--- src/rtl/serial_sub_pkg.sv ---
// Shared types and constants for the nibble-serial subtractor.
package serial_sub_pkg;

  localparam int unsigned WIDTH_DEF = 32;
  localparam int unsigned SLICE_DEF = 4;
  localparam int unsigned N         = WIDTH_DEF / SLICE_DEF;
  localparam int unsigned CNT_W     = (N > 1) ? $clog2(N) : 1;

  typedef enum logic [1:0] {
    IDLE,
    RUN,
    DONE
  } state_e;

  // One-bit full subtractor: returns {borrow_out, difference}.
  function automatic logic [1:0] full_sub(input logic x, input logic y, input logic bi);
    return {(~x & y) | (~(x ^ y) & bi), x ^ y ^ bi};
  endfunction

endpackage

--- src/rtl/serial_sub32_sub_slice.sv ---
// Combinational SLICE-bit borrow-ripple subtractor built from full subtractors.
module sub_slice
  import serial_sub_pkg::*;
#(
  parameter int unsigned SLICE = SLICE_DEF
) (
  input  logic [SLICE-1:0] a,
  input  logic [SLICE-1:0] b,
  input  logic             bin,
  output logic [SLICE-1:0] d,
  output logic             bout
);

  logic       c;
  logic [1:0] fs;

  always_comb begin
    c  = bin;
    fs = '0;
    d  = '0;
    for (int unsigned i = 0; i < SLICE; i++) begin
      fs   = full_sub(a[i], b[i], c);
      d[i] = fs[0];
      c    = fs[1];
    end
    bout = c;
  end

endmodule

--- src/rtl/serial_sub32.sv ---
// Nibble-serial subtractor: diff = a - b - bin over WIDTH/SLICE cycles.
// Optional result flags (zero/neg/ovf) are built when SUB_FLAGS_EN is defined.
module serial_sub32
  import serial_sub_pkg::*;
#(
  parameter int unsigned WIDTH = WIDTH_DEF,
  parameter int unsigned SLICE = SLICE_DEF
) (
  input  logic             clk,
  input  logic             rst_n,
  input  logic             in_valid,
  output logic             in_ready,
  input  logic [WIDTH-1:0] a,
  input  logic [WIDTH-1:0] b,
  input  logic             bin,
  output logic             out_valid,
  input  logic             out_ready,
  output logic [WIDTH-1:0] diff,
  output logic             bout
`ifdef SUB_FLAGS_EN
  ,
  output logic             zero,
  output logic             neg,
  output logic             ovf
`endif
);

  localparam int unsigned NS = WIDTH / SLICE;
  localparam int unsigned CW = (NS > 1) ? $clog2(NS) : 1;

  if ((SLICE == 0) || ((WIDTH % SLICE) != 0)) begin : g_bad_cfg
    $error("serial_sub32: WIDTH must be a nonzero multiple of SLICE");
  end

  state_e            state_q, state_d;
  logic [CW-1:0]     cnt_q, cnt_d;
  logic [WIDTH-1:0]  a_q, a_d, b_q, b_d, diff_q, diff_d;
  logic              borrow_q, borrow_d, bout_q, bout_d, out_valid_q, out_valid_d;
  logic [SLICE-1:0]  sl_d;
  logic              sl_bout, last;
`ifdef SUB_FLAGS_EN
  logic              zero_q, zero_d, neg_q, neg_d, ovf_q, ovf_d;
`endif

  sub_slice #(.SLICE(SLICE)) u_slice (
    .a    (a_q[SLICE-1:0]),
    .b    (b_q[SLICE-1:0]),
    .bin  (borrow_q),
    .d    (sl_d),
    .bout (sl_bout)
  );

  assign last = (cnt_q == CW'(NS - 1));

  // Operands shift right so the active slice is always in the low bits;
  // results shift in from the top and land in place after NS cycles.
  always_comb begin
    state_d     = state_q;
    cnt_d       = cnt_q;
    a_d         = a_q;
    b_d         = b_q;
    borrow_d    = borrow_q;
    diff_d      = diff_q;
    bout_d      = bout_q;
    out_valid_d = out_valid_q;
`ifdef SUB_FLAGS_EN
    zero_d      = zero_q;
    neg_d       = neg_q;
    ovf_d       = ovf_q;
`endif
    case (state_q)
      IDLE: begin
        if (in_valid) begin
          a_d      = a;
          b_d      = b;
          borrow_d = bin;
          cnt_d    = '0;
          state_d  = RUN;
        end
      end
      RUN: begin
        a_d                    = a_q >> SLICE;
        b_d                    = b_q >> SLICE;
        diff_d                 = diff_q >> SLICE;
        diff_d[WIDTH-1 -: SLICE] = sl_d;
        borrow_d               = sl_bout;
        if (last) begin
          bout_d      = sl_bout;
          out_valid_d = 1'b1;
          state_d     = DONE;
`ifdef SUB_FLAGS_EN
          zero_d      = (diff_d == '0);
          neg_d       = sl_d[SLICE-1];
          ovf_d       = (a_q[SLICE-1] != b_q[SLICE-1]) && (sl_d[SLICE-1] != a_q[SLICE-1]);
`endif
        end else begin
          cnt_d = cnt_q + 1'b1;
        end
      end
      DONE: begin
        if (out_ready) begin
          out_valid_d = 1'b0;
          state_d     = IDLE;
        end
      end
      default: state_d = IDLE;
    endcase
  end

  always_ff @(posedge clk or negedge rst_n) begin
    if (!rst_n) begin
      state_q     <= IDLE;
      cnt_q       <= '0;
      a_q         <= '0;
      b_q         <= '0;
      borrow_q    <= 1'b0;
      diff_q      <= '0;
      bout_q      <= 1'b0;
      out_valid_q <= 1'b0;
`ifdef SUB_FLAGS_EN
      zero_q      <= 1'b0;
      neg_q       <= 1'b0;
      ovf_q       <= 1'b0;
`endif
    end else begin
      state_q     <= state_d;
      cnt_q       <= cnt_d;
      a_q         <= a_d;
      b_q         <= b_d;
      borrow_q    <= borrow_d;
      diff_q      <= diff_d;
      bout_q      <= bout_d;
      out_valid_q <= out_valid_d;
`ifdef SUB_FLAGS_EN
      zero_q      <= zero_d;
      neg_q       <= neg_d;
      ovf_q       <= ovf_d;
`endif
    end
  end

  assign in_ready  = (state_q == IDLE);
  assign out_valid = out_valid_q;
  assign diff      = diff_q;
  assign bout      = bout_q;
`ifdef SUB_FLAGS_EN
  assign zero      = zero_q;
  assign neg       = neg_q;
  assign ovf       = ovf_q;
`endif

endmodule

--- config.mk ---
export PLATFORM = ihp-sg13g2
export DESIGN_NAME = serial_sub32
export DESIGN_NICKNAME = d
export VERILOG_FILES = /design/src/rtl/serial_sub_pkg.sv /design/src/rtl/serial_sub32_sub_slice.sv /design/src/rtl/serial_sub32.sv
export SDC_FILE = /design/constraint.sdc
export NUM_CORES = 1
export LEC_CHECK = 0
export ABC_AREA = 0
export BUFFER_PORTS_ARGS = -buffer_cell sg13g2_buf_2
export CELL_PAD_IN_SITES_DETAIL_PLACEMENT = 1
export CELL_PAD_IN_SITES_GLOBAL_PLACEMENT = 2
export CORE_MARGIN = 30
export CORE_UTILIZATION = 43
export DETAILED_ROUTE_END_ITERATION = 12
export PLACE_DENSITY_LB_ADDON = 0.1
export SETUP_SLACK_MARGIN = 0.5
export SLEW_MARGIN = 20
export SYNTH_ARGS = -nofsm -noshare
export SYNTH_HDL_FRONTEND = slang
export SYNTH_SLANG_ARGS = --single-unit
--- constraint.sdc ---
create_clock -name clk -period 2.6 [get_ports clk]
set_clock_uncertainty 0.1 [all_clocks]
set_input_delay 0.52 -clock clk [delete_from_list [all_inputs] [get_ports clk]]
set_output_delay 0.52 -clock clk [all_outputs]
set_load 0.01 [all_outputs]
==> flow_summary_export.csv, run 1 <==
group,metric,value,unit
synthesis,syn_avg_cell_area,24.68,um2
clocking,clk_pin_slew_worst_paths,0.03,ns
power,power.net_switching,1.806,mW
power,p_total,7.621,mW
power,combPwrFrac,34.0,%
layout,layout-drive-gt1-share,25.83,%
power,cellLeakagePower,628.1,nW
clocking,cts_max_level,4,
clocking,postCtsSetupBuffers,0,
timing,worst_hold_slack,0.1963,ns
floorplan,core_area,20010,um2
routing,drt-metal2-wl,9243,um
routing,vias_per_cell,6.145,
synthesis,syn-num-nets,429,
clocking,cts_resized,0,
global_routing,overflow,0,
synthesis,ys_seq_area_share,57.36,%
timing,fmax,620.5,MHz
routing,routedWlPerCell,33.41,um
placement,place.gp.congestion,0.5312,
setup_path,worstPathMaxFanout,8,
outcome,violations,"max-fanout violations",
placement,io_buffers,103,
setup_path,cpMaxStageDelayCell,"dfrbpq_1",
clocking,clock_latency,0.30,ns
routing,drcViolationCount,0,
synthesis,netlist_instances,360,
setup_path,r2r-start,"state_q[1]",
routing,drt-total-wl,17070,um
layout,fin_nets,574,
timing,drv_slew,0,
timing,finalHoldViolCount,0,
setup_path,critPathMaxStageDelay,0.19,ns
synthesis,synth-seq-cells,104,
placement,place_hpwl,13790,um
global_routing,grt_pass1_wl,26000,um
setup_path,worstPathRequired,1.98,ns
floorplan,taps,0,
global_routing,grt_max_degree,17,
synthesis,yosysUniqueCellTypes,27,
setup_path,critPathKind,"reg2out",
outcome,status,"finished, violations left",
routing,ant_nets,0,
clocking,cts_tree,"done",
synthesis,ys_warn_count,1,
global_routing,grt_pass1_vias,3615,
clocking,hold_buffers,0,
placement,dp_worst_setup_slack,0.7880,ns
setup_path,startpoint,"state_q[1]",
layout,layout-area-overhead-vs-synth,19.26,%
power,power.internal,5.815,mW
floorplan,die_h,203.7,um
setup_path,crit_path_frequent_cell,"buf_1",
min_path,hp-class,"reg2reg",
timing,rsz0062_at_grt,"no",
routing,wl_metal4,20,um
floorplan,die-area,41510,um2
setup_path,critPathLaunchType,"flip-flop",
floorplan,die_w,203.7,um
clocking,root_buffer,"buf_8",
power,swShare,23.70,%
timing,setup_viol,0,
synthesis,synth_area,8883,um2
power,worst_ir_drop_vdd,6.192,mV
placement,place_inst,486,
timing,period_minus_slack,1.612,ns
timing,tns,0,ns
routing,wl_metal3,7806,um
setup_path,cp-end-kind,"output port",
timing,relSlewSlack,83.32,%
power,powerDensity,719.4,nW/um2
clocking,cts_buffers,17,
clocking,numClockSinks,104,
min_path,min-delay-start,"diff[29]",
setup_path,path_cells,"buf_1, buf_1, nor2_1, buf_2",
routing,vias,3140,
layout,post-route-util,52.96,%
clocking,clk_path_buf_depth,2,
floorplan,start_util,44.40,%
timing,drv_fanout,1,
placement,placed_area,9801,um2
layout,antenna_cells,0,
job,max_cap_viol_count,0,
routing,first_pass_iters,4,
global_routing,antenna_found_initial,0,
floorplan,num_rows,37,
floorplan,ios,104,
timing,tightest_slew,0.4183,ns
layout,finish.cell_count_without_fillers,511,
setup_path,arrival,0.99,ns
power,pwr-share-clk,18.4,%
timing,setup_slack,0.9885,ns
timing,period_share,61.98,%
global_routing,grt_usage,5.575,%
routing,drtIter0Drc,122,
power,seq_power_share,47.6,%
layout,design_area,10590,um2
==> path summary, 6_finish.rpt <==
path                                  end  cells after the start  slack (ns)
worst max-delay path             in_ready                      4        0.99
worst min-delay path             diff[29]                      2        0.20
worst max register to register    a_q[13]                      7        1.12
worst min register to register   diff[29]                      2        0.20
max in group asynchronous         a_q[14]                      4        1.38
min in group asynchronous       out_valid                      1        0.37
==> flip-flops by register name, indices dropped and copies added, names as in the netlist <==
name	flops
out_valid	1
cnt_q	3
a_q	32
b_q	32
borrow_q	1
diff	32
state_q	2
bout	1
==> Yosys cell counts <==
library cell / count / area [um2]
buf_4: 9 / 130.6
inv_1: 9 / 48.99
xor2_1: 3 / 43.55
a21o_1: 1 / 12.70
nor2b_1: 7 / 63.50
nand2b_1: 4 / 36.29
nand2_1: 12 / 87.09
or2_1: 1 / 9.072
nand3_1: 2 / 18.14
xnor2_1: 3 / 43.55
buf_1: 2 / 14.52
dfrbpq_1: 104 / 5095
buf_2: 2 / 18.14
buf_8: 9 / 212.3
nor4_2: 1 / 21.77
and3_1: 2 / 25.40
inv_2: 1 / 7.258
nor2_2: 2 / 21.77
a22oi_1: 10 / 108.5
or4_1: 1 / 14.52
nor3_1: 2 / 18.14
a21oi_1: 5 / 45.36
mux2_1: 140 / 2540
nand4_1: 2 / 21.77
o21ai_1: 18 / 163.3
nand2_2: 1 / 10.89
nor2_1: 7 / 50.80
==> kinds of logic (layout without fill, tap and decap cells) <==
kind of cell	Yosys count	in the layout	synth area share [%]
and+or+nand+nor	44	44	4.494
muxes	140	140	28.60
AOI/OAI and AO/OA	34	34	3.713
DFF	104	104	57.36
xor gates and xnor gates	6	6	0.9804
buffers and inverters	32	183	4.861
==> worst max-delay path, delay by kind of cell (launching register included) <==
| kind | cells | cell delay [ns] |
|---|---|---|
| buffers and inverters | 3 | 0.44 |
| flip-flops | 1 | 0.19 |
| AND/OR/NAND/NOR | 1 | 0.06 |
==> routing by layer <==
metal	part of all wire [%]	GRT usage [%]	vias up
Metal2	54	13.67	1476
Metal5	0	0	-
Metal3	46	9.102	4
Metal1	-	-	1660
Metal4	0.12	0	0
==> layout make-up <==
cell class	count	area [um2]
sequential	104	5095
clock buffer	17	749.3
fill	1199	9411
clock inverter	8	43.55
timing repair buffer	148	1294
multi-input combinational	224	3357
inverter	10	56.25
==> power groups by stage <==
| stage | clock network (mW) | registers (mW) | logic, mW |
|---|---|---|---|
| finish | 1.40 | 3.63 | 2.59 |
| floorplan | 0 | 3.59 | 2.18 |
| detailed placement | 0 | 3.66 | 2.64 |
| CTS | 1.42 | 3.64 | 2.65 |
| global placement | 0 | 3.64 | 2.58 |
| global route | 1.48 | 3.70 | 2.85 |
==> cell usage in the layout, fill, tap and decap left out, types with 3 or more instances in the layout <==
cell	instances
nand2b_1	4
xnor2_1	3
nand2_1	12
buf_1	38
inv_1	17
nor2b_1	7
o21ai_1	18
nor2_1	7
xor2_1	3
mux2_1	140
a22oi_1	10
buf_2	108
dfrbpq_1	104
buf_16	16
a21oi_1	5
Note: power is estimated with default switching activity, not from simulation.
==> run 2: changes to the inputs <==
--- a/config.mk
+++ b/config.mk
@@ -5,12 +5,12 @@
 export SDC_FILE = /design/constraint.sdc
 export NUM_CORES = 1
 export LEC_CHECK = 0
-export ABC_AREA = 0
+export ABC_AREA = 1
 export BUFFER_PORTS_ARGS = -buffer_cell sg13g2_buf_2
 export CELL_PAD_IN_SITES_DETAIL_PLACEMENT = 1
 export CELL_PAD_IN_SITES_GLOBAL_PLACEMENT = 2
 export CORE_MARGIN = 30
-export CORE_UTILIZATION = 43
+export CORE_UTILIZATION = 33
 export DETAILED_ROUTE_END_ITERATION = 12
 export PLACE_DENSITY_LB_ADDON = 0.1
 export SETUP_SLACK_MARGIN = 0.5
==> constraint.sdc (replaced) <==
create_clock -name clk -period 1.4 [get_ports clk]
set_clock_uncertainty 0.1 [all_clocks]
set_input_delay 0.28 -clock clk [delete_from_list [all_inputs] [get_ports clk]]
set_output_delay 0.28 -clock clk [all_outputs]
set_load 0.01 [all_outputs]
==> flow_summary_export.csv, run 2 <==
group,metric,value,unit
outcome,status,"finished, violations left",
outcome,violations,"max-fanout violations",
setup_path,cpMaxStageDelayCell,"dfrbpq_2",
clocking,hold_buffers,0,
synthesis,ys_warn_count,1,
timing,rsz0062_at_grt,"yes",
global_routing,grt_pass1_wl,32590,um
timing,period_minus_slack,1.107,ns
global_routing,overflow,0,
synthesis,synth_common_cells,"dfrbpq_1, nand2_1, inv_1, o21ai_1, a22oi_1",
layout,seqCellArea,5149,um2
routing,vias_per_cell,5.461,
layout,final_cell_mix,"buf_2, buf_1, inv_1, dfrbpq_1, o21ai_1",
timing,finalHoldViolCount,0,
setup_path,crit_family,"simple AND/OR/NAND/NOR gates",
power,cellLeakagePower,806.5,nW
min_path,hp-class,"in2reg",
setup_path,cp-end-kind,"flip-flop",
floorplan,core_area,25380,um2
layout,fillers,1597,
global_routing,grt_usage,5.972,%
layout,fin_nets,820,
power,worst_ir_drop_vdd,19.23,mV
floorplan,die_h,220.4,um
setup_path,worstPathMaxFanout,6,
synthesis,syn_avg_cell_area,17.36,um2
global_routing,antenna_found_initial,0,
routing,first_pass_iters,4,
layout,layout-area-overhead-vs-synth,61.48,%
synthesis,yosysMostFrequentCell,"dfrbpq_1",
layout,antenna_cells,0,
synthesis,syn-num-nets,558,
setup_path,crit_buf_inv,3,
floorplan,num_rows,42,
clocking,clock_latency,0.30,ns
timing,setup_viol,0,
timing,tns,0,ns
timing,drv_fanout,1,
clocking,clk_path_buf_depth,2,
floorplan,start_util,33.45,%
placement,io_buffers,103,
timing,period_share,79.05,%
power,p_total,16.61,mW
setup_path,path_cells,"nand2b_1, buf_8, nand2_2, inv_4, buf_16, nor3_2, nor2_2, nor3_2",
layout,post-route-util,54.01,%
floorplan,die-area,48570,um2
setup_path,critPathLaunchType,"flip-flop",
setup_path,critPathKind,"reg2reg",
timing,tightest_slew,0.1990,ns
clocking,root_buffer,"buf_8",
global_routing,grt_pass1_vias,4626,
synthesis,synth-main-ff-cell,"dfrbpq_1",
routing,drt-total-wl,22570,um
synthesis,yosys.area.top_type,"dfrbpq_1",
clocking,cts_buffers,17,
floorplan,ios,104,
layout,layout-drive-gt1-share,37.96,%
routing,ant_nets,0,
clocking,clk_pin_slew_worst_paths,0.03,ns
floorplan,die_w,220.4,um
layout,layout_commonest_cell,"buf_2",
synthesis,synth_top_area_share,60.04,%
routing,drtIter0Drc,235,
placement,place_hpwl,15560,um
timing,drv_slew,0,
synthesis,synth-seq-cells,104,
floorplan,taps,0,
synthesis,synth_area,8488,um2
setup_path,arrival,1.18,ns
setup_path,worstPathRequired,1.47,ns
synthesis,yosysUniqueCellTypes,24,
synthesis,netlist_instances,489,
routing,vias,4172,
timing,fmax,903.6,MHz
layout,multi_input_area,2852,um2
power,powerDensity,1212,nW/um2
setup_path,crit_path_frequent_cell,"nor3_2",
routing,routedWlPerCell,29.54,um
synthesis,ys_seq_area_share,60.04,%
clocking,cts_max_level,4,
placement,place.gp.congestion,0.5334,
routing,drcViolationCount,0,
global_routing,grt_max_degree,17,
synthesis,synth_area_leaders,"dfrbpq_1, nand2_1, o21ai_1",
clocking,numClockSinks,104,
setup_path,critPathMaxStageDelay,0.21,ns
timing,relSlewSlack,92.06,%
clocking,cts_tree,"done",
job,max_cap_viol_count,0,
## run 2: changes by cell type in the layout (fill, tap and decap cells not counted), sizes merged, moves of 4 or more
cell   change
buf      +132
inv       +67
a21oi      +4
nor2       +6
nand2     +78
mux2     -120
a22oi     +46
o21ai     +53
nor2b      -6
## run 2: kinds of logic after synthesis
group	after synthesis	share of synthesized area [%]
buffers and inverters	107	8.553
and+or+nand+nor	115	10.24
xor gates and xnor gates	6	1.026
AOI/OAI and AO/OA	137	15.86
muxes	20	4.276
DFF	104	60.04
## run 2: per-stage QoR
| stage | cell area, um2 | setup slack [ns] | hold WS (ns) | std cells |
|---|---|---|---|---|
| detailed placement | 9749 | 0.07903 | 0.1887 | 631 |
| floorplan | 8608 | 0.3918 | 0.1741 | 489 |
| global placement | 9749 | 0.1276 | 0.1847 | 631 |
| finish | 13710 | 0.2933 | 0.03772 | 764 |
| global route | 13710 | 0.2414 | 0.02129 | 764 |
| CTS | 12640 | 0.3294 | 0.02682 | 738 |
## run 2: layout make-up
cell class	instances	share of cell area [%]
Clock buffer	24	5.838
Timing Repair Buffer	273	32.21
Multi-Input combinational cell	278	20.81
Sequential cell	104	37.57
Clock inverter	8	0.3177
Inverter	77	3.257
## run 2: what timing repair did
item / in CTS / in global routing
pin swaps: 27 / 41
setup buffers: 75 / 26
resized for setup: 197 / 75
endpoints found under the setup margin: 139 / 139
endpoints found under the hold margin: 0 / 0
## run 2: final timing paths
kind                       startpoint    endpoint  slack (ns)  cells after the start
setup / recovery           state_q[1]    cnt_q[1]        0.29                      8
hold / removal              out_ready  state_q[1]        0.04                      2
setup reg to reg           state_q[1]    cnt_q[1]        0.29                      8
hold reg to reg               b_q[27]     b_q[23]        0.19                      2
max in group asynchronous       rst_n     b_q[14]        0.70                      3
min in group asynchronous       rst_n     a_q[21]        0.17                      1
## run 2: metal layers
layer   wire [um]  track usage [%]
Metal3       9638            9.518
Metal2      12890            14.94
Metal4         39                0
Metal5          0                0
## run 2: power by group
| part | switching (mW) | internal, mW |
|---|---|---|
| combinational | 2.83 | 4.40 |
| sequential | 0.566 | 6.11 |
| clock | 0.917 | 1.79 |
